The PDK used here is IHP SG13G2 with a modified .lib file: the timing, capacitance and power values were changed, while the .lef, .gds and wire RC files are unchanged. All results below are for the modified .lib, and differ from what the original PDK gives.

File: src/rtl/or1200_keccak_cust5_resp.sv
// l.cust5 front end for a Keccak core: sequences absorb words into a small FIFO,
// captures the 512-bit digest and serves word reads (store ops) with 1-cycle latency.

module or1200_keccak_cust5_fifo #(
    parameter int W     = 34,
    parameter int DEPTH = 4
) (
    input  logic         clk,
    input  logic         rst_n,
    input  logic         push_i,
    input  logic [W-1:0] wdata_i,
    input  logic         pop_i,
    output logic [W-1:0] head_o,
    output logic         empty_o,
    output logic         full_o
);
    localparam int AW = $clog2(DEPTH);

    logic [DEPTH-1:0][W-1:0] mem_q;
    logic [AW-1:0]           wptr_q, rptr_q;
    logic [AW:0]             cnt_q;
    logic                    do_push, do_pop;

    assign empty_o = (cnt_q == '0);
    assign full_o  = (cnt_q == (AW+1)'(DEPTH));
    assign do_push = push_i && !full_o;
    assign do_pop  = pop_i && !empty_o;
    assign head_o  = mem_q[rptr_q];

    always_ff @(posedge clk) begin
        if (!rst_n) begin
            wptr_q <= '0;
            rptr_q <= '0;
            cnt_q  <= '0;
        end else begin
            if (do_push) begin
                mem_q[wptr_q] <= wdata_i;
                wptr_q        <= wptr_q + 1'b1;
            end
            if (do_pop) begin
                rptr_q <= rptr_q + 1'b1;
            end
            case ({do_push, do_pop})
                2'b10:   cnt_q <= cnt_q + 1'b1;
                2'b01:   cnt_q <= cnt_q - 1'b1;
                default: ;
            endcase
        end
    end
endmodule

module or1200_keccak_cust5_resp (
    input  logic         clk,
    input  logic         rst_n,
    input  logic         cmd_valid,
    input  logic [4:0]   cmd_op,
    input  logic [5:0]   cmd_limm,
    input  logic [31:0]  cmd_data,
    output logic         cmd_stall,
    output logic [31:0]  rdata,
    output logic         rdata_valid,
    output logic         cmd_err,
    output logic         core_in_valid,
    output logic [31:0]  core_in_data,
    output logic         core_in_first,
    output logic         core_in_last,
    input  logic         core_in_ready,
    input  logic         core_out_valid,
    input  logic [511:0] core_out_data
);
    typedef enum logic [1:0] {
        S_IDLE,
        S_ABSORB,
        S_WAIT_DONE,
        S_READY
    } state_e;

    typedef struct packed {
        logic        first;
        logic        last;
        logic [31:0] data;
    } absorb_t;

    localparam logic [4:0] OP_START  = 5'b00100;
    localparam logic [4:0] OP_MIDDLE = 5'b00010;
    localparam logic [4:0] OP_END    = 5'b00001;
    localparam logic [4:0] OP_STORE  = 5'b01000;

    state_e            state_q, state_d;
    logic [15:0][31:0] digest_q, digest_d;
    logic              digest_valid_q, digest_valid_d;
    logic [31:0]       rdata_q, rdata_d;
    logic              rdata_valid_q, rdata_valid_d;
    logic              cmd_err_q, cmd_err_d;

    logic              is_start, is_middle, is_end, is_store, is_absorb;
    logic              accept;
    logic              fifo_push, fifo_empty, fifo_full;
    absorb_t           push_word, head_word;

    or1200_keccak_cust5_fifo #(
        .W     ($bits(absorb_t)),
        .DEPTH (4)
    ) u_fifo (
        .clk     (clk),
        .rst_n   (rst_n),
        .push_i  (fifo_push),
        .wdata_i (push_word),
        .pop_i   (core_in_ready),
        .head_o  (head_word),
        .empty_o (fifo_empty),
        .full_o  (fifo_full)
    );

    assign core_in_valid = !fifo_empty;
    assign core_in_data  = head_word.data;
    assign core_in_first = head_word.first;
    assign core_in_last  = head_word.last;

    assign rdata       = rdata_q;
    assign rdata_valid = rdata_valid_q;
    assign cmd_err     = cmd_err_q;

    // Full stalls absorb ops even if the head pops this cycle: no bypass path.
    always_comb begin
        is_start  = (cmd_op == OP_START);
        is_middle = (cmd_op == OP_MIDDLE);
        is_end    = (cmd_op == OP_END);
        is_store  = (cmd_op == OP_STORE);
        is_absorb = is_start || is_middle || is_end;
        cmd_stall = cmd_valid && ((is_absorb && fifo_full) ||
                                  (is_store && (state_q == S_WAIT_DONE)));
        accept    = cmd_valid && !cmd_stall;
    end

    always_comb begin
        state_d        = state_q;
        digest_d       = digest_q;
        digest_valid_d = digest_valid_q;
        rdata_d        = rdata_q;
        rdata_valid_d  = 1'b0;
        cmd_err_d      = 1'b0;
        fifo_push      = 1'b0;
        push_word      = '{first: 1'b0, last: 1'b0, data: cmd_data};

        if (accept) begin
            if (is_start) begin
                if (state_q == S_IDLE || state_q == S_READY) begin
                    fifo_push       = 1'b1;
                    push_word.first = 1'b1;
                    digest_valid_d  = 1'b0;
                    state_d         = S_ABSORB;
                end else begin
                    cmd_err_d = 1'b1;
                end
            end else if (is_middle) begin
                if (state_q == S_ABSORB) begin
                    fifo_push = 1'b1;
                end else begin
                    cmd_err_d = 1'b1;
                end
            end else if (is_end) begin
                if (state_q == S_ABSORB) begin
                    fifo_push      = 1'b1;
                    push_word.last = 1'b1;
                    state_d        = S_WAIT_DONE;
                end else begin
                    cmd_err_d = 1'b1;
                end
            end else if (is_store) begin
                rdata_valid_d = 1'b1;
                if (cmd_limm[5:4] == 2'b00 && digest_valid_q) begin
                    rdata_d = digest_q[cmd_limm[3:0]];
                end else begin
                    rdata_d   = '0;
                    cmd_err_d = 1'b1;
                end
            end
        end

        // Commands accepted in WAIT_DONE never change state, so capture cannot collide.
        if (state_q == S_WAIT_DONE && core_out_valid) begin
            digest_d       = core_out_data;
            digest_valid_d = 1'b1;
            state_d        = S_READY;
        end
    end

    always_ff @(posedge clk) begin
        if (!rst_n) begin
            state_q        <= S_IDLE;
            digest_q       <= '0;
            digest_valid_q <= 1'b0;
            rdata_q        <= '0;
            rdata_valid_q  <= 1'b0;
            cmd_err_q      <= 1'b0;
        end else begin
            state_q        <= state_d;
            digest_q       <= digest_d;
            digest_valid_q <= digest_valid_d;
            rdata_q        <= rdata_d;
            rdata_valid_q  <= rdata_valid_d;
            cmd_err_q      <= cmd_err_d;
        end
    end
endmodule

File: config.mk
export PLATFORM = ihp-sg13g2
export DESIGN_NAME = or1200_keccak_cust5_resp
export DESIGN_NICKNAME = d
export VERILOG_FILES = /design/src/rtl/or1200_keccak_cust5_resp.sv
export SDC_FILE = /design/constraint.sdc
export NUM_CORES = 1
export LEC_CHECK = 0
export ABC_AREA = 1
export BUFFER_PORTS_ARGS = -buffer_cell sg13g2_buf_2
export CORE_UTILIZATION = 51
export CTS_CLUSTER_SIZE = 7
export DETAILED_ROUTE_END_ITERATION = 8
export GPL_TIMING_DRIVEN = 0
export HOLD_SLACK_MARGIN = 0.06
export LIB_FILES = /design/modified/sg13g2_stdcell_typ_1p20V_25C.lib
export PLACE_DENSITY_LB_ADDON = 0.12
export SYNTH_ARGS = -nofsm -noshare
export SYNTH_HDL_FRONTEND = slang
export SYNTH_SLANG_ARGS = --single-unit
export TNS_END_PERCENT = 20
File: constraint.sdc
create_clock -name clk -period 1.2 [get_ports clk]
set_input_delay 0.36 -clock clk [delete_from_list [all_inputs] [get_ports clk]]
set_output_delay 0.36 -clock clk [all_outputs]
set_load 0.05 [all_outputs]
File: ihp-sg13g2_excerpts/config.mk
# Some lines of ihp-sg13g2/config.mk
# The design's config.mk overrides what is set with ?=.
export DONT_USE_CELLS += \
sg13g2_lgcp_1 \
sg13g2_sighold \
sg13g2_slgcp_1 \
sg13g2_dfrbp_2
export IO_PLACER_V ?= Metal2
export IO_PLACER_H ?= Metal3
export MIN_ROUTING_LAYER    ?= Metal2
export MAX_ROUTING_LAYER    ?= Metal5
File: ihp-sg13g2_excerpts/tech.lef
# Some lines of ihp-sg13g2/lef/sg13g2_tech.lef
LAYER Metal1
  TYPE ROUTING ;
  DIRECTION HORIZONTAL ;
  PITCH 0.42 ;
  WIDTH 0.16 ;
END Metal1
LAYER Metal2
  TYPE ROUTING ;
  DIRECTION VERTICAL ;
  PITCH 0.48 ;
  WIDTH 0.20 ;
END Metal2
LAYER Metal3
  TYPE ROUTING ;
  DIRECTION HORIZONTAL ;
  PITCH 0.42 ;
  WIDTH 0.20 ;
END Metal3
LAYER Metal4
  TYPE ROUTING ;
  DIRECTION VERTICAL ;
  PITCH 0.48 ;
  WIDTH 0.20 ;
END Metal4
LAYER Metal5
  TYPE ROUTING ;
  DIRECTION HORIZONTAL ;
  PITCH 0.42 ;
  WIDTH 0.20 ;
END Metal5
# Some lines of ihp-sg13g2/lef/sg13g2_stdcell.lef
SITE CoreSite
  CLASS CORE ;
  SIZE 0.48 BY 3.78 ;
END CoreSite
File: ihp-sg13g2_excerpts/setRC.tcl
# Some lines of ihp-sg13g2/setRC.tcl
# kohm/um and pF/um, for estimates until the routed wires are extracted.
set_layer_rc -layer Metal2 -resistance 2.53519E-03 -capacitance 1.69121E-04
set_layer_rc -layer Metal3 -resistance 1.54329E-03 -capacitance 1.82832E-04
set_layer_rc -layer Metal4 -resistance 6.31424E-04 -capacitance 1.66454E-04
set_layer_rc -layer Metal5 -resistance 6.84051E-04 -capacitance 8.57431E-05
set_wire_rc -signal -resistance 2.07259E-03 -capacitance 1.73072E-04
set_wire_rc -clock -resistance 2.48603E-03 -capacitance 1.44812E-04
File: ihp-sg13g2_excerpts/modified/cells.lib
/* modified .lib: these are not the original PDK's values */
/* Excerpt of the modified library that the flow read. It holds, for a selection of cell families,
   the type with the most instances after synthesis (run 1). It also covers part of the worst setup
   path after layout (run 1). Some of that path's arcs have their delay table, with only the index
   points near the path's slews and loads. Further tables are examples, with their first few index
   points only. Everything else is left out. */
/* /design/modified/sg13g2_stdcell_typ_1p20V_25C.lib (modified) */
library (sg13g2_stdcell_typ_1p20V_25C) {
  delay_model : table_lookup;
  capacitive_load_unit (1,pf);
  leakage_power_unit : "1pW";
  time_unit : "1ns";
  voltage_unit : "1V";
  nom_voltage : 1.2;
  power_lut_template (POWER_7x7ds1) {
    variable_1 : input_transition_time;
    variable_2 : total_output_net_capacitance;
  }
  lu_table_template (TIMING_DELAY_7x7ds1) {
    variable_1 : input_net_transition;
    variable_2 : total_output_net_capacitance;
  }
  power_lut_template (passive_POWER_7x1ds1) {
    variable_1 : input_transition_time;
  }
  cell (sg13g2_a21oi_1) {
    area : 9.072;
    cell_leakage_power : 92.7264;
    pin (Y) {
      direction : "output";
      function : "!((A1*A2)+B1)";
      max_capacitance : 0.3;
      timing () {
        related_pin : "A1";
        timing_sense : negative_unate;
        timing_type : combinational;
        cell_rise (TIMING_DELAY_7x7ds1) {
          index_1 ("0.0186, 0.0966");
          index_2 ("0.001, 0.0234, 0.039");
          values ( \
            "0.0375282, 0.142962, 0.214989", \
            "0.0581182, 0.16893, 0.241295" \
          );
        }
      }
      internal_power () {
        related_pin : "B1";
        rise_power (POWER_7x7ds1) {
          index_1 ("0.0186, 0.0966, 0.174");
          index_2 ("0.001, 0.0234");
          values ( \
            "0.00191816, 0.00230087", \
            "0.00186732, 0.00208801", \
            "0.00199903, 0.00202253" \
          );
        }
      }
    }
    pin (A1) {
      direction : "input";
      capacitance : 0.00265225;
    }
    pin (A2) {
      direction : "input";
      capacitance : 0.00268355;
    }
    pin (B1) {
      direction : "input";
      capacitance : 0.0025329;
    }
  }
  cell (sg13g2_and2_1) {
    area : 9.072;
    cell_leakage_power : 194.03;
    pin (X) {
      direction : "output";
      function : "(A*B)";
      max_capacitance : 0.3;
      timing () {
        related_pin : "A";
        timing_sense : positive_unate;
        timing_type : combinational;
        cell_rise (TIMING_DELAY_7x7ds1) {
          index_1 ("0.0186, 0.0966");
          index_2 ("0.001, 0.0234");
          values ( \
            "0.0643086, 0.13103", \
            "0.0955326, 0.163198" \
          );
        }
      }
    }
    pin (A) {
      direction : "input";
      capacitance : 0.00251713;
    }
    pin (B) {
      direction : "input";
      capacitance : 0.00251076;
    }
  }
  cell (sg13g2_buf_1) {
    area : 7.2576;
    cell_leakage_power : 104.801;
    pin (X) {
      direction : "output";
      function : "A";
      max_capacitance : 0.3;
    }
    pin (A) {
      direction : "input";
      capacitance : 0.00210495;
    }
  }
  cell (sg13g2_buf_16) {
    area : 45.36;
    pin (X) {
      direction : "output";
      function : "A";
      max_capacitance : 4.8;
      timing () {
        related_pin : "A";
        timing_sense : positive_unate;
        timing_type : combinational;
        cell_fall (TIMING_DELAY_7x7ds1) {
          index_1 ("0.0186, 0.0966");
          index_2 ("0.001, 0.3744");
          values ( \
            "0.0422923, 0.0868052", \
            "0.0671052, 0.112485" \
          );
        }
      }
    }
    pin (A) {
      direction : "input";
      capacitance : 0.0158564;
    }
  }
  cell (sg13g2_buf_2) {
    area : 9.072;
    pin (X) {
      direction : "output";
      function : "A";
      max_capacitance : 0.6;
      timing () {
        related_pin : "A";
        timing_sense : positive_unate;
        timing_type : combinational;
        cell_fall (TIMING_DELAY_7x7ds1) {
          index_1 ("0.0186, 0.0966");
          index_2 ("0.001, 0.0468");
          values ( \
            "0.040902, 0.0821206", \
            "0.0652102, 0.1073" \
          );
        }
      }
    }
    pin (A) {
      direction : "input";
      capacitance : 0.00243591;
    }
  }
  cell (sg13g2_buf_8) {
    area : 23.5872;
    pin (X) {
      direction : "output";
      function : "A";
      max_capacitance : 2.4;
      timing () {
        related_pin : "A";
        timing_sense : positive_unate;
        timing_type : combinational;
        cell_rise (TIMING_DELAY_7x7ds1) {
          index_1 ("0.0186, 0.0966, 0.174");
          index_2 ("0.001, 0.1872");
          values ( \
            "0.0374332, 0.0862364", \
            "0.0627646, 0.112356", \
            "0.0792449, 0.130152" \
          );
        }
      }
    }
    pin (A) {
      direction : "input";
      capacitance : 0.00796618;
    }
  }
  cell (sg13g2_dfrbpq_1) {
    area : 48.9888;
    cell_leakage_power : 597.304;
    pin (Q) {
      direction : "output";
      function : "IQ";
      max_capacitance : 0.3;
      timing () {
        related_pin : "CLK";
        timing_sense : non_unate;
        timing_type : rising_edge;
        cell_rise (TIMING_DELAY_7x7ds1) {
          index_1 ("0.0186, 0.0966, 0.174");
          index_2 ("0.001, 0.0234, 0.039");
          values ( \
            "0.103166, 0.146227, 0.174816", \
            "0.127963, 0.171403, 0.200068", \
            "0.144904, 0.188265, 0.216923" \
          );
        }
      }
    }
    pin (CLK) {
      direction : "input";
      capacitance : 0.00301895;
      internal_power () {
        rise_power (passive_POWER_7x1ds1) {
          index_1 ("0.0186, 0.0966");
          values ( \
            "0.0163493, 0.0157775" \
          );
        }
      }
    }
    pin (D) {
      direction : "input";
      capacitance : 0.00154739;
    }
    pin (RESET_B) {
      direction : "input";
      capacitance : 0.00554446;
    }
    ff (IQ,IQN) {
      clear : "RESET_B'";
      clocked_on : "CLK";
      next_state : "D";
    }
  }
  cell (sg13g2_inv_1) {
    area : 5.4432;
    cell_leakage_power : 88.2045;
    pin (Y) {
      direction : "output";
      function : "!(A)";
      max_capacitance : 0.3;
      timing () {
        related_pin : "A";
        timing_sense : negative_unate;
        timing_type : combinational;
        cell_rise (TIMING_DELAY_7x7ds1) {
          index_1 ("0.0186, 0.0966");
          index_2 ("0.001, 0.0234, 0.039");
          values ( \
            "0.0199478, 0.08235, 0.124293", \
            "0.0386384, 0.123558, 0.167172" \
          );
        }
      }
    }
    pin (A) {
      direction : "input";
      capacitance : 0.00326889;
    }
  }
  cell (sg13g2_mux2_1) {
    area : 18.144;
    cell_leakage_power : 283.29;
    pin (X) {
      direction : "output";
      function : "(!S*A0)+(S*A1)";
      max_capacitance : 0.3;
      timing () {
        related_pin : "A0";
        timing_sense : positive_unate;
        timing_type : combinational;
        cell_rise (TIMING_DELAY_7x7ds1) {
          index_1 ("0.0186, 0.0966, 0.174");
          index_2 ("0.001, 0.0234, 0.039");
          values ( \
            "0.055989, 0.106037, 0.137495", \
            "0.081157, 0.13144, 0.162967", \
            "0.0982836, 0.1492, 0.180828" \
          );
        }
      }
    }
    pin (A0) {
      direction : "input";
      capacitance : 0.00255811;
    }
    pin (A1) {
      direction : "input";
      capacitance : 0.00265384;
    }
    pin (S) {
      direction : "input";
      capacitance : 0.00464629;
    }
  }
  cell (sg13g2_nand2_1) {
    area : 7.2576;
    cell_leakage_power : 82.0581;
    pin (Y) {
      direction : "output";
      function : "!(A*B)";
      max_capacitance : 0.3;
    }
    pin (A) {
      direction : "input";
      capacitance : 0.00366513;
    }
    pin (B) {
      direction : "input";
      capacitance : 0.00378221;
    }
  }
  cell (sg13g2_nand2b_1) {
    area : 9.072;
    pin (Y) {
      direction : "output";
      function : "!(!A_N*B)";
      max_capacitance : 0.3;
      timing () {
        related_pin : "B";
        timing_sense : negative_unate;
        timing_type : combinational;
        cell_fall (TIMING_DELAY_7x7ds1) {
          index_1 ("0.0186, 0.0966");
          index_2 ("0.001, 0.0234");
          values ( \
            "0.0310414, 0.108655", \
            "0.0501587, 0.137732" \
          );
        }
      }
    }
    pin (A_N) {
      direction : "input";
      capacitance : 0.00284757;
    }
    pin (B) {
      direction : "input";
      capacitance : 0.00384222;
    }
  }
  cell (sg13g2_nor2_1) {
    area : 7.2576;
    cell_leakage_power : 113.605;
    pin (Y) {
      direction : "output";
      function : "!(A+B)";
      max_capacitance : 0.3;
    }
    pin (A) {
      direction : "input";
      capacitance : 0.00377044;
    }
    pin (B) {
      direction : "input";
      capacitance : 0.00361963;
    }
  }
  cell (sg13g2_nor2_2) {
    area : 10.8864;
    pin (Y) {
      direction : "output";
      function : "!(A+B)";
      max_capacitance : 0.3;
      timing () {
        related_pin : "B";
        timing_sense : negative_unate;
        timing_type : combinational;
        cell_fall (TIMING_DELAY_7x7ds1) {
          index_1 ("0.0186, 0.0966");
          index_2 ("0.001, 0.0234");
          values ( \
            "0.01383, 0.0333273", \
            "0.0270433, 0.0609349" \
          );
        }
      }
    }
    pin (A) {
      direction : "input";
      capacitance : 0.00719612;
    }
    pin (B) {
      direction : "input";
      capacitance : 0.00694936;
    }
  }
  cell (sg13g2_nor2b_2) {
    area : 12.7008;
    pin (Y) {
      direction : "output";
      function : "!(A+!B_N)";
      max_capacitance : 0.6;
      timing () {
        related_pin : "A";
        timing_sense : negative_unate;
        timing_type : combinational;
        cell_rise (TIMING_DELAY_7x7ds1) {
          index_1 ("0.0186, 0.0966, 0.174");
          index_2 ("0.001, 0.0468, 0.078");
          values ( \
            "0.0215053, 0.116843, 0.179964", \
            "0.0359137, 0.14157, 0.20479", \
            "0.0431922, 0.165075, 0.229197" \
          );
        }
      }
    }
    pin (A) {
      direction : "input";
      capacitance : 0.00703285;
    }
    pin (B_N) {
      direction : "input";
      capacitance : 0.00332378;
    }
  }
  cell (sg13g2_o21ai_1) {
    area : 9.072;
    cell_leakage_power : 138.038;
    pin (Y) {
      direction : "output";
      function : "!((A1+A2)*B1)";
      max_capacitance : 0.3;
      timing () {
        related_pin : "A1";
        timing_sense : negative_unate;
        timing_type : combinational;
        cell_rise (TIMING_DELAY_7x7ds1) {
          index_1 ("0.0186, 0.0966, 0.174");
          index_2 ("0.001, 0.0234");
          values ( \
            "0.0554784, 0.18561", \
            "0.0791391, 0.212507", \
            "0.0945237, 0.235525" \
          );
        }
      }
      internal_power () {
        related_pin : "B1";
        rise_power (POWER_7x7ds1) {
          index_1 ("0.0186, 0.0966, 0.174");
          index_2 ("0.001, 0.0234");
          values ( \
            "0.00172614, 0.00224959", \
            "0.00156982, 0.00200902", \
            "0.00172095, 0.00186158" \
          );
        }
      }
    }
    pin (A1) {
      direction : "input";
      capacitance : 0.00310183;
    }
    pin (A2) {
      direction : "input";
      capacitance : 0.00307335;
    }
    pin (B1) {
      direction : "input";
      capacitance : 0.00295286;
    }
  }
  cell (sg13g2_tiehi) {
    area : 7.2576;
    cell_leakage_power : 49.9368;
    pin (L_HI) {
      direction : "output";
      function : "1";
    }
  }
}
Results with the modified .lib:
### Word-level counts from Yosys, hierarchy flattened

Cells that the tools add are included.

* bits in writable memories: 0
* logic and storage cells: 122
* memories kept: 0
* bits in latches: 0
* output and inout bits: 70
* memory bits (read-only): 0
* flip-flop bits (word level): 692

* order comparisons: 4
* bitwise operators: 5
* divide/modulo/power cells: 0
* $add $sub $neg: 4
* reductions and logical operators: 31
* multiply operators: 0
* eq/ne operators: 12
* muxes and demuxes: 38
* shift operators: 0

Operators by type and width (count)
* $bwmux W136: 1
* $bmux W32 S4: 1
* $bmux W34 S2: 1
* $demux W34 S2: 1
* $mux W34: 2
* $mux W32: 2
* $mux W1: 21
* $mux W2: 8
* $reduce_and A5 Y1: 2
* $logic_and A1 B1 Y1: 9
* $reduce_bool A2 Y1: 4
* $eq A2 B2 Y1 const B: 3
* $lt A2 B3 Y1 const B: 2
* $pmux W3 S2: 1
* $reduce_bool A3 Y1: 2
* $eq A5 B1 Y1 const B: 1
* $eq A5 B2 Y1 const B: 1
* $eq A5 B3 Y1 const B: 1
* $eq A5 B4 Y1 const B: 1
* $lt A4 B5 Y1 const B: 1
* $not A1 Y1: 5
* $reduce_or A5 Y1: 1
* $add A2 B1 Y2 const B: 2
* $eq A2 B1 Y1 const B: 2
* 12 further kinds: 19

### Logic depth before layout (Yosys ltp)

Gate-level depths: netlist (run 1).

* depth after elaboration: 12
* gate-level depth with buffers: 17
* depth with buffers taken out: 15

### Cells and area by module

Synthesis (run 1) repeated with hierarchy kept, for this count alone.

* cells, all modules: 4331
* area total of the unflattened synthesis: 63990.8 µm²

Modules (own cells, without submodules)
* or1200_keccak_cust5_resp: cells an instance 3608, sequential area each 26894.9 µm², area each 51960.8 µm², times used 1
* or1200_keccak_cust5_fifo: cells an instance 723, sequential area each 7005.4 µm², area each 12030.0 µm², times used 1

### Least setup slack after synthesis (run 1)

Ideal clock, no wire load.

* path kind: input -> output
* start point: input cmd_op[0]
* end point: output cmd_stall
* data required time: 0.840 ns
* arrival time: 0.912 ns
* path slack: -0.072 ns
* buffers on the path: 0
* stages on the path: 5
* path through: nor2_1 > nand2_2 > nor3_1 > nor2_2 > nor2_1

* longest elaborated chain between the ends: 6
* elaborated cells between the ends (all ways): 10
* classes of those cells: eq/ne (4); reduce/logical (6)

Ends and longest elaborated chain
* from (decl): RTL line 56 `input logic [4:0] cmd_op,`
* $eq A5 B3 Y1 / $eq A5 B2 Y1 (equally long branches): RTL line 126, 127
* $logic_or A1 B1 Y1 (2 in a row): RTL line 130 `is_absorb = is_start || is_middle || is_end;`
* $logic_and A1 B1 Y1: RTL line 131 `cmd_stall = cmd_valid && ((is_absorb && fifo_full) ||`
* $logic_or A1 B1 Y1 *: RTL line 131
* $logic_and A1 B1 Y1 *: RTL line 131
* to (decl): RTL line 59 `output logic cmd_stall,`

Mark *: on every way between the ends. The rest lies on a longest branch, timed or not.

### Worst setup path in the final report (run 1)

* start point: input cmd_op[2]
* end point: output cmd_stall

Same word-level chain as after synthesis.

### Cells and area after synthesis (run 1), for the excerpt's cell types

Cells by type
* a21oi_1: count 836, area 7584.2 µm²
* o21ai_1: count 794, area 7203.2 µm²
* dfrbpq_1: count 692, area 33900.2 µm²
* inv_1: count 636, area 3461.9 µm²
* nand2_1: count 420, area 3048.2 µm²
* buf_1: count 343, area 2489.4 µm²
* nor2_1: count 62, area 450.0 µm²
* mux2_1: count 35, area 635.0 µm²
* buf_8: count 20, area 471.7 µm²
* buf_2: count 12, area 108.9 µm²
* buf_16: count 9, area 408.2 µm²
* nor2_2: count 7, area 76.2 µm²
* nor2b_2: count 2, area 25.4 µm²
* and2_1: count 1, area 9.1 µm²
* nand2b_1: count 1, area 9.1 µm²
* tiehi: count 1, area 7.3 µm²
* types not in the excerpt (13): count 240, area 2607.1 µm²
* all cells: count 4111, area 62495.0 µm²

### Worst setup path after layout (run 1), arc by arc

With extracted wires. A load is pins plus wire; the timer also models wire resistance, so a delay can differ from the table's value at that load.

* path kind: input -> output
* input arrival: 0.3600 ns

Arcs
* buf_16: pins A -> X, edge in and out fall -> fall, wire delay to the input 0.0015 ns, slew at the input 0.0030 ns, fanout 2, load capacitance 0.0298 pF, arc delay 0.0406 ns
* nor2_2: pins A -> Y, edge in and out fall -> rise, wire delay to the input 0.0009 ns, slew at the input 0.0140 ns, fanout 1, load capacitance 0.0083 pF, arc delay 0.0418 ns
* nand2b_1: pins B -> Y, edge in and out rise -> fall, wire delay to the input 0.0001 ns, slew at the input 0.0347 ns, fanout 2, load capacitance 0.0199 pF, arc delay 0.1020 ns
* nor2_2: pins A -> Y, edge in and out fall -> rise, wire delay to the input 0.0004 ns, slew at the input 0.1024 ns, fanout 2, load capacitance 0.0175 pF, arc delay 0.0831 ns
* nor2_2: pins B -> Y, edge in and out rise -> fall, wire delay to the input 0.0003 ns, slew at the input 0.0649 ns, fanout 1, load capacitance 0.0126 pF, arc delay 0.0362 ns
* nor2b_2: pins A -> Y, edge in and out fall -> rise, wire delay to the input 0.0002 ns, slew at the input 0.0269 ns, fanout 3, load capacitance 0.0235 pF, arc delay 0.0702 ns
* nor2_2: pins B -> Y, edge in and out rise -> fall, wire delay to the input 0.0005 ns, slew at the input 0.0781 ns, fanout 2, load capacitance 0.0137 pF, arc delay 0.0410 ns
* buf_2: pins A -> X, edge in and out fall -> fall, wire delay to the input 0.0001 ns, slew at the input 0.0301 ns, fanout 1, load capacitance 0.0088 pF, arc delay 0.0515 ns
* nor2_2: pins B -> Y, edge in and out fall -> rise, wire delay to the input 0.0001 ns, slew at the input 0.0178 ns, fanout 1, load capacitance 0.0271 pF, arc delay 0.0764 ns
* buf_8: pins A -> X, edge in and out rise -> rise, wire delay to the input 0.0010 ns, slew at the input 0.0894 ns, fanout 1, load capacitance 0.0538 pF, arc delay 0.0741 ns

* arrival time: 0.9827 ns
* data required time: 0.8400 ns
* path slack: -0.1427 ns

Results with the modified .lib:
==> impl_summary.txt, run 1 <==
----------------------------------------------------
[Run status]
  Outcome ... complete, but fails checks
  Violated checks ... max-fanout violations, negative setup slack

[STA]
  Number of max-fanout violations in the final report ... 1
  Setup TNS Final ... -8.78 ns
  Fmax ... 745 MHz
  Headroom to the max-slew limit ... 0.817
  Final Cycle Share ... 1.12
  Final setup violation count ... 169
  Number of max-slew violations in the final report ... 0
  Skew final ... 0.00631 ns
  Final critical delay including setup and external delays ... 1.34 ns
  Tightest Pin Transition ... 0.458 ns
  Unrepaired setup endpoints after global routing ... yes
  Setup ws final ... -0.143 ns
  Fin. Hold Viols ... 0

[Route]
  Per-cell routed wire length ... 39.5 µm
  Number of vias per cell after detailed routing ... 6.26
  Vias ... 37100
  DRT Wirelength ... 234000 µm
  Iteration-0 DRC Markers ... 4181
  Antenna violation net count after detailed routing ... 0
  DRC Markers ... 0
  Number of detailed-route iterations in the first pass ... 5

[Floorplanning]
  Die extent in x ... 385 µm
  DIE AREA ... 0.148 mm²
  Effective utilization at floorplan ... 0.514
  Die height ... 385 µm
  Number of well-tap cells placed ... 0
  Number of cell rows ... 92
  Number of placed I/O pins ... 630
  Core Box Area ... 0.122 mm²

[Worst setup path]
  Element type at the critical path start ... primary input
  List of cells traversed by the critical path ... buf_16 > nor2_2 > nand2b_1 > nor2_2 > nor2_2 > nor2b_2 > nor2_2 > buf_2 > nor2_2 > buf_8
  Maximum cell stage delay along the critical path ... 0.10 ns
  Setup slack of the most critical reg-to-reg path ... -0.03 ns
  CP dominant cell by count ... sg13g2_nor2_2
  Crit path kind ... in2out
  CP max-delay cell ... sg13g2_nand2b_1
  Reg2Reg Launch Point ... u_fifo.cnt_q[0]$_SDFFE_PN0P_
  Kind of capture point of the worst setup path ... primary output
  Critical R2R Capture ... cmd_err$_SDFF_PN0_
  WP data required ... 0.84 ns
  Worst Path Arrival ... 0.98 ns
  Maximum fanout count along the critical path ... 3
  Path depth of the worst reg2reg path ... 23

[Worst hold path]
  Hold path depth ... 2
  End point of the worst hold path ... digest_q[133]$_SDFFE_PN0P_
  Startpoint of the most critical hold path ... digest_q[133]$_SDFFE_PN0P_
  Type of the worst min-delay path ... reg2reg

[Clock network]
  TritonCTS Sinks ... 692
  Clk pin slew, worst setup/hold paths ... 0.01 ns
  CTS H-tree depth ... 4
  CTS Root Cell ... sg13g2_buf_16
  Max Buffers Root-to-Sink ... 3
  TritonCTS clock tree ... done
  Number of hold buffers added after CTS ... 0
  Clock insertion delay at the later pin of the skew report ... 0.22 ns
  Number of buffers inserted during clock tree synthesis ... 116

[Yosys]
  Leading area contributor after synthesis ... sg13g2_dfrbpq_1
  Proportion of synthesized chip area in sequential cells ... 0.542
  Mux cell area share after synthesis ... 0.0102
  Average instance area after synthesis ... 15.2 µm²
  Simple-gate share of the synthesized area ... 0.0717
  Post-Syn Area ... 0.0625 mm²
  Area fraction of the dominant cell type after synthesis ... 0.542
  Ys flop type ... sg13g2_dfrbpq_1
  Xor-xnor portion of the synthesized cell area ... 0
  Cell with the most instances after synthesis ... sg13g2_a21oi_1
  Most frequent cells after synthesis ... sg13g2_a21oi_1, sg13g2_o21ai_1, sg13g2_dfrbpq_1
  Number of register bits inferred by synthesis ... 692
  Largest family of logic cells by synthesized area ... compound AO/OA/AOI/OAI gates
  Number of distinct library cell variants in the gate-level netlist after synthesis ... 29
  Top area cells in the synthesized netlist ... sg13g2_dfrbpq_1, sg13g2_a21oi_1, sg13g2_o21ai_1
  Post-Syn Instances ... 4111
  Synth warnings ... 1
  Area fraction in compound gates after synthesis ... 0.264

[Power]
  Static leakage ... 2.68 µW
  Power density relative to cell area ... 1040 mW/mm²
  Total power of the final layout ... 88400 µW
  Worst vdd ir ... 0.0569 V

[Run]
  Number of maximum-capacitance violations ... 0

[Cells and area]
  Fill cell instance count of the final layout ... 5689
  Proportion of layout cells with a drive suffix above 1 ... 0.188
  Nets@finish ... 6473
  Antenna fix cells ... 0
  Area Overhead vs Synth ... 36.6%

[Global route]
  Total congestion overflow ... 0
  Largest net degree at the start of global routing ... 17
  Number of global-route vias before repair ... 34700
  Global router's overall resource usage ... 0.194
  Antenna violations before repair ... 1
  First-pass GRT wire length ... 309000 µm

[Place]
  Routability congestion estimate from global placement ... 0.602
  Count of buffers inserted at the top-level ports ... 592
  Dpl hpwl ... 189000 µm

----------------------------------------------------
==> worst max-delay path, delay by kind of cell <==
family                 cells  cell delay, ns
AND/OR/NAND/NOR            7            0.45
buffers and inverters      3            0.16
==> layout by cell type (no fill, tap or decap), types with 2 or more instances in the layout <==
cell type / synthesis / routed
sg13g2_a21oi_2: 0 / 19
sg13g2_a21o_1: 6 / 3
sg13g2_nor2b_1: 2 / 2
sg13g2_buf_1: 343 / 484
sg13g2_dfrbpq_1: 692 / 690
sg13g2_buf_16: 9 / 172
sg13g2_buf_2: 12 / 657
sg13g2_nor2_1: 62 / 56
sg13g2_buf_4: 0 / 90
sg13g2_inv_1: 636 / 628
sg13g2_nor3_1: 28 / 24
sg13g2_nand2_1: 420 / 391
sg13g2_buf_8: 20 / 103
sg13g2_a21oi_1: 836 / 817
sg13g2_nand3b_1: 25 / 25
sg13g2_a21o_2: 0 / 3
sg13g2_mux2_1: 35 / 35
sg13g2_a22oi_1: 149 / 149
sg13g2_inv_2: 2 / 6
sg13g2_a221oi_1: 2 / 2
sg13g2_nand2_2: 4 / 33
sg13g2_nor3_2: 3 / 7
sg13g2_inv_4: 1 / 3
sg13g2_inv_8: 0 / 2
sg13g2_nand3_1: 16 / 16
sg13g2_nor2_2: 7 / 13
sg13g2_tiehi: 1 / 692
sg13g2_dfrbpq_2: 0 / 2
sg13g2_o21ai_1: 794 / 794
sg13g2_nor2b_2: 2 / 2
==> per-stage QoR <==
step / worst slack [ns] / cells / area, µm² / hold WS, ns / utilization
floorplan: -0.0482 / 4802 / 67600 / 0.186 / -
global placement: -0.628 / 5394 / 72900 / 0.194 / 0.600
detailed placement: -0.972 / 5709 / 75200 / 0.195 / 0.619
CTS: -0.0503 / 5893 / 83900 / 0.199 / 0.690
global route: -0.168 / 5925 / 85400 / 0.209 / 0.703
finish: -0.143 / 5925 / 85400 / 0.199 / 0.703
==> timing repair <==
action                                 4_1_cts  5_1_grt
gates resized for setup                    484      177
endpoints found under the hold margin        0        0
setup endpoints to repair                  488      465
setup buffers                               58       33
pin swaps                                   90       96
==> cell type report <==
cell class                      count  area [µm²]  share of cell area
Multi-Input combinational cell   2395       21900               0.256
Sequential cell                   692       33900               0.397
Clock inverter                      1        5.44           0.0000637
Clock buffer                      129        5850              0.0685
Buffer                            379        4340              0.0509
Tie cell                          692        5020              0.0588
Timing Repair Buffer              998       10800               0.127
Inverter                          639        3560              0.0417
==> registers in the layout (all words and copies together) (netlist names) <==
signal / count
u_fifo.rptr_q: 2
u_fifo.mem_q: 136
u_fifo.cnt_q: 3
rdata_valid: 1
digest_q: 512
digest_valid_q: 1
cmd_err: 1
rdata: 32
state_q: 2
u_fifo.wptr_q: 2
==> logic make-up (layout without fill, tap and decap cells) <==
| kind of cell | after synthesis | after routing |
|---|---|---|
| buffers and inverters | 1023 | 2146 |
| muxes | 35 | 35 |
| AOI/OAI and AO/OA | 1787 | 1787 |
| DFF | 692 | 692 |
| and+or+nand+nor | 573 | 573 |
| other | 1 | 692 |
==> routing by layer <==
| metal | global-route usage | vias to the layer above | wire length [µm] |
|---|---|---|---|
| Metal1 | - | 17100 | - |
| Metal2 | 0.430 | 17300 | 99400 |
| Metal3 | 0.325 | 2504 | 106000 |
| Metal4 | 0.0278 | 170 | 25000 |
| Metal5 | 0.00552 | - | 3350 |
==> power by group <==
part,total (µW),internal [µW],switching [µW]
sequential,47400,47100,241
clock,29700,21900,7820
combinational,11400,5240,6120
==> how the worst max path moves through the flow <==
stage                                             start                          end  slack [ns]  cells after the start
after global routing                          cmd_op[2]                    cmd_stall       -0.17                     10
after floorplan                               cmd_op[0]  u_fifo.mem_q[100]$_DFFE_PP_       -0.05                     16
after detailed placement                    cmd_limm[0]        rdata[4]$_SDFFE_PN0P_       -0.97                     15
after CTS                 u_fifo.rptr_q[0]$_SDFFE_PN0P_                core_in_first       -0.05                      7
after global placement                      cmd_limm[2]        rdata[2]$_SDFFE_PN0P_       -0.63                     10
final                                         cmd_op[2]                    cmd_stall       -0.14                     10
(Power assumes the default switching activity.)
==> run 2: changes to the inputs <==
--- a/config.mk
+++ b/config.mk
@@ -10,3 +10,2 @@
 export CORE_UTILIZATION = 51
-export CTS_CLUSTER_SIZE = 7
 export DETAILED_ROUTE_END_ITERATION = 8
==> constraint.sdc (replaced) <==
create_clock -name clk -period 1.2 [get_ports clk]
set_input_delay 0.12 -clock clk [delete_from_list [all_inputs] [get_ports clk]]
set_output_delay 0.12 -clock clk [all_outputs]
set_load 0.05 [all_outputs]
Results with the modified .lib:
==> impl_summary.txt, run 2 (synthesis gave the netlist of run 1 again) <==
----------------------------------------------------
[Run status]
  Outcome ... complete, but fails checks
  Violated checks ... max-fanout violations, negative setup slack

[Clock network]
  TritonCTS clock tree ... done
  CTS H-tree depth ... 4 (unchanged)
  Max Buffers Root-to-Sink ... 3 (unchanged)
  TritonCTS Sinks ... 692 (unchanged)
  Number of buffers inserted during clock tree synthesis ... 104 (-10%)
  CTS Root Cell ... sg13g2_buf_16
  Clock insertion delay at the later pin of the skew report ... 0.22 ns (about the same)
  Clk pin slew, worst setup/hold paths ... 0.02 ns (about the same)

[Cells and area]
  Proportion of layout cells with a drive suffix above 1 ... 0.151 (-0.0365)
  Leading cell types in the layout, fill and taps excluded ... sg13g2_a21oi_1, sg13g2_o21ai_1, sg13g2_buf_2
  Area Overhead vs Synth ... 44.2%
  Commonest non-fill, non-tap cell in the layout ... sg13g2_a21oi_1
  Nets@finish ... 6922 (+6.9%)
  Cell Count, Final, Fillers Out ... 6370 (+7.5%)
  Max FFs per register ... 512 (unchanged)
  Register with the most flip-flops ... digest_q
  Fraction of the core area covered by cells at the end of the flow ... 0.742 (+0.0388)
  Antenna fix cells ... 0 (unchanged)

[STA]
  Setup ws final ... -0.0683 ns (+0.0744 ns)
  Final critical delay including setup and external delays ... 1.27 ns (-0.0744 ns)
  Number of max-slew violations in the final report ... 0 (unchanged)
  Unrepaired setup endpoints after global routing ... yes
  Final setup violation count ... 18 (-89%)
  Fmax ... 788 MHz (+5.9%)
  Fin. Hold Viols ... 0 (unchanged)
  Headroom to the max-slew limit ... 0.831 (+0.0134)
  Tightest Pin Transition ... 0.425 ns (-0.0336 ns)
  Number of max-fanout violations in the final report ... 1 (unchanged)
  Final Cycle Share ... 1.06 (-0.0620)
  Setup TNS Final ... -0.605 ns (+8.18 ns)
  Skew final ... 0.00832 ns (+0.00202 ns)

[Worst setup path]
  Element type at the critical path start ... primary input
  Kind of capture point of the worst setup path ... flip-flop
  Crit path kind ... in2reg
  Worst Path Arrival ... 1.40 ns (+0.42 ns)
  WP data required ... 1.33 ns (+0.49 ns)
  Maximum fanout count along the critical path ... 8 (+5)

[Global route]
  Total congestion overflow ... 0 (unchanged)
  Antenna violations before repair ... 0 (-1)
  Largest net degree at the start of global routing ... 17 (unchanged)
  First-pass GRT wire length ... 339000 µm (+9.8%)
  Number of global-route vias before repair ... 37900 (+9.3%)
  Global router's overall resource usage ... 0.212 (+0.0172)

[Place]
  Dpl cells ... 5713 (+0.070%)
  Routability congestion estimate from global placement ... 0.596 (-0.91%)
  Count of buffers inserted at the top-level ports ... 592 (unchanged)
  Dpl hpwl ... 188000 µm (-0.43%)

[Route]
  Per-cell routed wire length ... 39.1 µm (-0.84%)
  Antenna violation net count after detailed routing ... 0 (unchanged)
  Iteration-0 DRC Markers ... 4211 (+0.72%)
  DRC Markers ... 0 (unchanged)
  Number of detailed-route iterations in the first pass ... 5 (unchanged)
  DRT Wirelength ... 249000 µm (+6.6%)
  Vias ... 40000 (+7.9%)
  Number of vias per cell after detailed routing ... 6.28 (+0.38%)

[Floorplanning]
  DIE AREA ... 0.148 mm² (unchanged)
  Die height ... 385 µm (unchanged)
  Number of well-tap cells placed ... 0 (unchanged)
  Number of cell rows ... 92 (unchanged)
  Number of placed I/O pins ... 630 (unchanged)
  Core Box Area ... 0.122 mm² (unchanged)
  Effective utilization at floorplan ... 0.514 (unchanged)
  Die extent in x ... 385 µm (unchanged)

[Worst hold path]
  Type of the worst min-delay path ... in2reg

[Power]
  Worst vdd ir ... 0.0333 V (-41%)
  Static leakage ... 2.53 µW (-5.7%)
  Total power of the final layout ... 84100 µW (-4.9%)
  Power density relative to cell area ... 934 mW/mm² (-9.8%)

[Run]
  Number of maximum-capacitance violations ... 0 (unchanged)

----------------------------------------------------
-- run 2: cell count changes in the layout (fill, tap and decap cells not counted), sizes merged --
cell | before | now
buf | 1506 | 1432
dlygate4sd3 | 0 | 519
-- run 2: per-stage QoR --
step	area (µm²)	hold slack [ns]	worst slack (ns)
after floorplan	67500	0.186	0.190
after global placement	72900	0.193	-0.417
after detailed placement	75200	0.196	-0.689
after CTS	89300	0.0606	-0.0566
after global routing	90100	0.0623	-0.0346
final	90100	0.0953	-0.0683
-- run 2: final timing paths --
| check | start | to | slack, ns | cells after the start |
|---|---|---|---|---|
| max | cmd_limm[0] | rdata[6]$_SDFFE_PN0P_ | -0.07 | 15 |
| min | core_out_data[44] | digest_q[44]$_SDFFE_PN0P_ | 0.1 | 3 |
| max reg2reg | state_q[0]$_SDFFE_PN0P_ | digest_q[210]$_SDFFE_PN0P_ | 0.02 | 11 |
| min reg2reg | digest_q[24]$_SDFFE_PN0P_ | digest_q[24]$_SDFFE_PN0P_ | 0.20 | 2 |
-- run 2: final cells by class --
class                   count  area [µm²]
multi-input cells        2395       21700
inverters                 639        3500
plain buffers             383        3570
clock inverters             1        10.9
tie cells                 692        5020
repair buffers           1455       17300
clock buffers             113        5130
fillers                  5233       31400
flip-flops and latches    692       33900
-- run 2: metal layers --
layer | GRT usage | wire (µm)
Metal4 | 0.0560 | 34800
Metal3 | 0.335 | 109000
Metal5 | 0.00271 | 2110
Metal2 | 0.470 | 103000
-- run 2: worst max-delay path: stages --
cell and delay [ns]:
sg13g2_buf_1 0.06, sg13g2_inv_1 0.03, sg13g2_buf_2 0.05, sg13g2_buf_4 0.09, sg13g2_buf_2 0.06, sg13g2_buf_4 0.08
sg13g2_buf_2 0.08, sg13g2_buf_2 0.11, sg13g2_buf_2 0.10, sg13g2_buf_4 0.10, sg13g2_nand3_1 0.18, sg13g2_a22oi_1 0.14
sg13g2_a22oi_1 0.08, sg13g2_a21oi_1 0.07, sg13g2_nor3_1 0.03
-- run 2: timing repair --
action                                  4_1_cts  5_1_grt
endpoints found under the hold margin       615        0
hold buffers                                519        0
setup buffers                                 3       22
gates resized for setup                     156      127
pin swaps                                    23       39
endpoints found under the setup margin      524      408
-- run 2: where the power goes --
group,switching (µW),internal [µW]
combinational,5970,4220
sequential,225,47100
clock,7400,19200
total,13600,70500
==> run 3: changes to the inputs <==
Settings changed: CORE_UTILIZATION 51 to 52, SYNTH_HIERARCHICAL from default to 1.
Results with the modified .lib:
==> impl_summary.txt, run 3 <==
----------------------------------------------------
[Yosys]
  Synth warnings ... 4 (+3)
  Average instance area after synthesis ... 14.8 µm² (-2.8%)
  Leading area contributor after synthesis ... sg13g2_dfrbpq_1
  Post-Syn Instances ... 4331 (+5.4%)
  Top area cells in the synthesized netlist ... sg13g2_dfrbpq_1, sg13g2_a21oi_1, sg13g2_o21ai_1
  Ys flop type ... sg13g2_dfrbpq_1
  Cell with the most instances after synthesis ... sg13g2_a21oi_1
  Post-Syn Area ... 0.0640 mm² (+2.4%)
  Number of distinct library cell variants in the gate-level netlist after synthesis ... 29 (unchanged)
  Number of register bits inferred by synthesis ... 692 (unchanged)
  Area fraction of the dominant cell type after synthesis ... 0.530 (-0.0127)
  Proportion of synthesized chip area in sequential cells ... 0.530 (-0.0127)
  Most frequent cells after synthesis ... sg13g2_a21oi_1, sg13g2_dfrbpq_1, sg13g2_o21ai_1

[Floorplanning]
  Effective utilization at floorplan ... 0.525 (+0.0108)
  Number of well-tap cells placed ... 0 (unchanged)
  Die height ... 386 µm (+0.19%)
  DIE AREA ... 0.149 mm² (+0.38%)
  Number of cell rows ... 92 (unchanged)
  Core Box Area ... 0.122 mm² (+0.27%)
  Number of placed I/O pins ... 630 (unchanged)
  Die extent in x ... 386 µm (+0.19%)

[Power]
  Total power of the final layout ... 82500 µW (-1.9%)
  Cell-internal power ... 70100 µW (-0.58%)
  Power density relative to cell area ... 880 mW/mm² (-5.7%)
  Clock power frac ... 0.324 (+0.008)
  Static leakage ... 2.46 µW (-2.9%)
  Share of total power in combinational logic ... 0.102 (-0.019)
  Worst vdd ir ... 0.0176 V (-47%)
  Switch Pwr ... 12400 µW (-8.9%)
  Net switching share of the total power ... 0.150 (-0.0115)
  Share of power burned in registers ... 0.574 (+0.012)

[Worst setup path]
  Critical path's top delay family ... simple AND/OR/NAND/NOR gates
  Element type at the critical path start ... flip-flop
  Maximum cell stage delay along the critical path ... 0.13 ns (-0.05 ns)
  Maximum fanout count along the critical path ... 7 (-1)
  CP dominant cell by count ... sg13g2_buf_8
  WP data required ... 1.33 ns (about the same)
  List of cells traversed by the critical path ... inv_4 > nand2_1 > inv_1 > nor3_1 > nand2_2 > o21ai_1 > inv_1 > a21oi_2 > buf_2 > nand2_2 > nor3_2 > buf_2 > buf_8 > buf_8 > buf_8 > nor2_1 > a21oi_1
  Worst Path Arrival ... 1.42 ns (+0.02 ns)
  Buffers plus inverters on the worst setup path ... 8 (-2)
  Kind of capture point of the worst setup path ... flip-flop
  CP max-delay cell ... sg13g2_dfrbpq_2
  Crit path kind ... reg2reg

[STA]
  Headroom to the max-slew limit ... 0.853 (+0.0223)
  Fin. Hold Viols ... 0 (unchanged)
  Final Cycle Share ... 1.08 (+0.0182)
  Worst Hold Margin ... 0.105 ns (+0.00925 ns)
  Tightest Pin Transition ... 0.369 ns (-0.0559 ns)
  Unrepaired setup endpoints after global routing ... yes
  Setup TNS Final ... -5.16 ns (-4.55 ns)
  Final critical delay including setup and external delays ... 1.29 ns (+0.0218 ns)
  Fmax ... 775 MHz (-1.7%)
  Number of max-fanout violations in the final report ... 1 (unchanged)
  Final setup violation count ... 138 (+120)
  Skew final ... 0.00868 ns (+0.000353 ns)
  Setup ws final ... -0.0902 ns (-0.0218 ns)
  Number of max-slew violations in the final report ... 0 (unchanged)

[Place]
  Routability congestion estimate from global placement ... 0.583 (-2.1%)
  Dpl hpwl ... 189000 µm (+0.37%)
  Count of buffers inserted at the top-level ports ... 624 (+5.4%)

[Route]
  Vias ... 41600 (+4.0%)
  Number of vias per cell after detailed routing ... 6.27 (-0.28%)
  Iteration-0 DRC Markers ... 4869 (+16%)
  Number of detailed-route iterations in the first pass ... 5 (unchanged)
  Antenna violation net count after detailed routing ... 0 (unchanged)
  DRC Markers ... 0 (unchanged)
  Per-cell routed wire length ... 38.6 µm (-1.4%)
  DRT Wirelength ... 256000 µm (+2.8%)

[Global route]
  Antenna violations before repair ... 0 (unchanged)
  Total congestion overflow ... 0 (unchanged)
  Global router's overall resource usage ... 0.214 (+0.00181)
  Number of global-route vias before repair ... 38900 (+2.5%)
  First-pass GRT wire length ... 344000 µm (+1.4%)
  Largest net degree at the start of global routing ... 17 (unchanged)

[Cells and area]
  Leading cell types in the layout, fill and taps excluded ... sg13g2_a21oi_1, sg13g2_buf_2, sg13g2_tiehi
  Area Overhead vs Synth ... 46.5%
  Proportion of layout cells with a drive suffix above 1 ... 0.193 (+0.0410)
  Nets@finish ... 7196 (+4.0%)
  Commonest non-fill, non-tap cell in the layout ... sg13g2_a21oi_1
  Register with the most flip-flops ... digest_q
  Antenna fix cells ... 0 (unchanged)
  Max FFs per register ... 512 (unchanged)

[Clock network]
  CTS H-tree depth ... 4 (unchanged)
  Number of buffers inserted during clock tree synthesis ... 104 (unchanged)
  TritonCTS clock tree ... done
  Clock insertion delay at the later pin of the skew report ... 0.22 ns (about the same)
  Max Buffers Root-to-Sink ... 3 (unchanged)
  CTS Root Cell ... sg13g2_buf_16
  TritonCTS Sinks ... 692 (unchanged)
  Clk pin slew, worst setup/hold paths ... 0.02 ns (about the same)

[Run status]
  Violated checks ... max-fanout violations, negative setup slack
  Outcome ... complete, but fails checks

[Worst hold path]
  Type of the worst min-delay path ... in2reg

[Run]
  Number of maximum-capacitance violations ... 0 (unchanged)

----------------------------------------------------
-- run 3: changes by cell type after synthesis, moves of 35 or more --
cell / before / now
sg13g2_buf_2: 12 / 125
sg13g2_inv_1: 636 / 585
sg13g2_buf_1: 343 / 161
sg13g2_mux2_1: 35 / 0
sg13g2_buf_4: 0 / 36
sg13g2_nor3_1: 28 / 148
sg13g2_nand2_1: 420 / 285
sg13g2_o21ai_1: 794 / 637
sg13g2_a21oi_1: 836 / 896
sg13g2_a22oi_1: 149 / 34
sg13g2_nor2_1: 62 / 575
-- run 3: area by class of cell --
| class | instances | area, µm² |
|---|---|---|
| sequential | 692 | 33900 |
| fill | 4961 | 28100 |
| multi-input combinational | 2690 | 23900 |
| timing repair buffer | 1514 | 18400 |
| clock buffer | 113 | 5130 |
| tie | 692 | 5020 |
| buffer | 348 | 4000 |
| inverter | 594 | 3310 |
| clock inverter | 1 | 10.9 |
-- run 3: cell families (layout without fill, tap and decap cells) --
family,after synthesis,count (layout),share of synthesized area
flops,692,692,0.530
other cells,2,692,0.000227
simple gates,1094,1094,0.133
compound gates,1596,1596,0.230
buf+inv,947,2570,0.107
-- run 3: routing by layer --
metal | vias to the layer above | GRT usage | wire length [µm]
Metal5 | - | 0.00456 | 2580
Metal4 | 180 | 0.0497 | 33500
Metal3 | 3202 | 0.330 | 109000
Metal2 | 19600 | 0.488 | 112000
Metal1 | 18600 | - | -
-- run 3: worst paths after layout --
path | startpoint | end | slack [ns] | depth (start not counted)
worst max-delay path | state_q[1]$_SDFFE_PN0P_ | u_fifo/mem_q[1]$_DFFE_PP_ | -0.09 | 17
worst min-delay path | core_out_data[401] | digest_q[401]$_SDFFE_PN0P_ | 0.10 | 3
worst max register to register | state_q[1]$_SDFFE_PN0P_ | u_fifo/mem_q[1]$_DFFE_PP_ | -0.09 | 17
worst min register to register | u_fifo/mem_q[62]$_DFFE_PP_ | u_fifo/mem_q[62]$_DFFE_PP_ | 0.20 | 2
-- run 3: through the flow --
| stage | worst slack [ns] | instance area (µm²) | utilization | cells |
|---|---|---|---|---|
| floorplan | -0.0617 | 69100 | - | 5021 |
| global placement | -0.380 | 74700 | 0.613 | 5645 |
| detailed placement | -0.794 | 77100 | 0.632 | 5966 |
| CTS | -0.0772 | 92300 | 0.758 | 6625 |
| global route | -0.171 | 93700 | 0.769 | 6644 |
| finish | -0.0902 | 93700 | 0.769 | 6644 |
-- run 3: power groups by stage --
stage                     clock (µW)  sequential (µW)  combinational, µW
after global placement             0            47500               5820
final                          26800            47300               8400
after CTS                      26400            47300               7830
after global routing           27200            47300               8760
after floorplan                    0            47500               3230
after detailed placement           0            47500               6230
-- run 3: worst min-delay path, delay by kind of cell --
kind,cells,cell delay [ns]
AO/OA/AOI/OAI,2,0.12
buffers and inverters,1,0.03
-- run 3: timing repair --
| item | 4_1_cts | 5_1_grt |
|---|---|---|
| pin swaps | 12 | 14 |
| gates resized for setup | 229 | 176 |
| hold buffers | 514 | 2 |
| setup buffers | 34 | 17 |
| endpoints found under the hold margin | 602 | 2 |
| setup endpoints to repair | 251 | 262 |
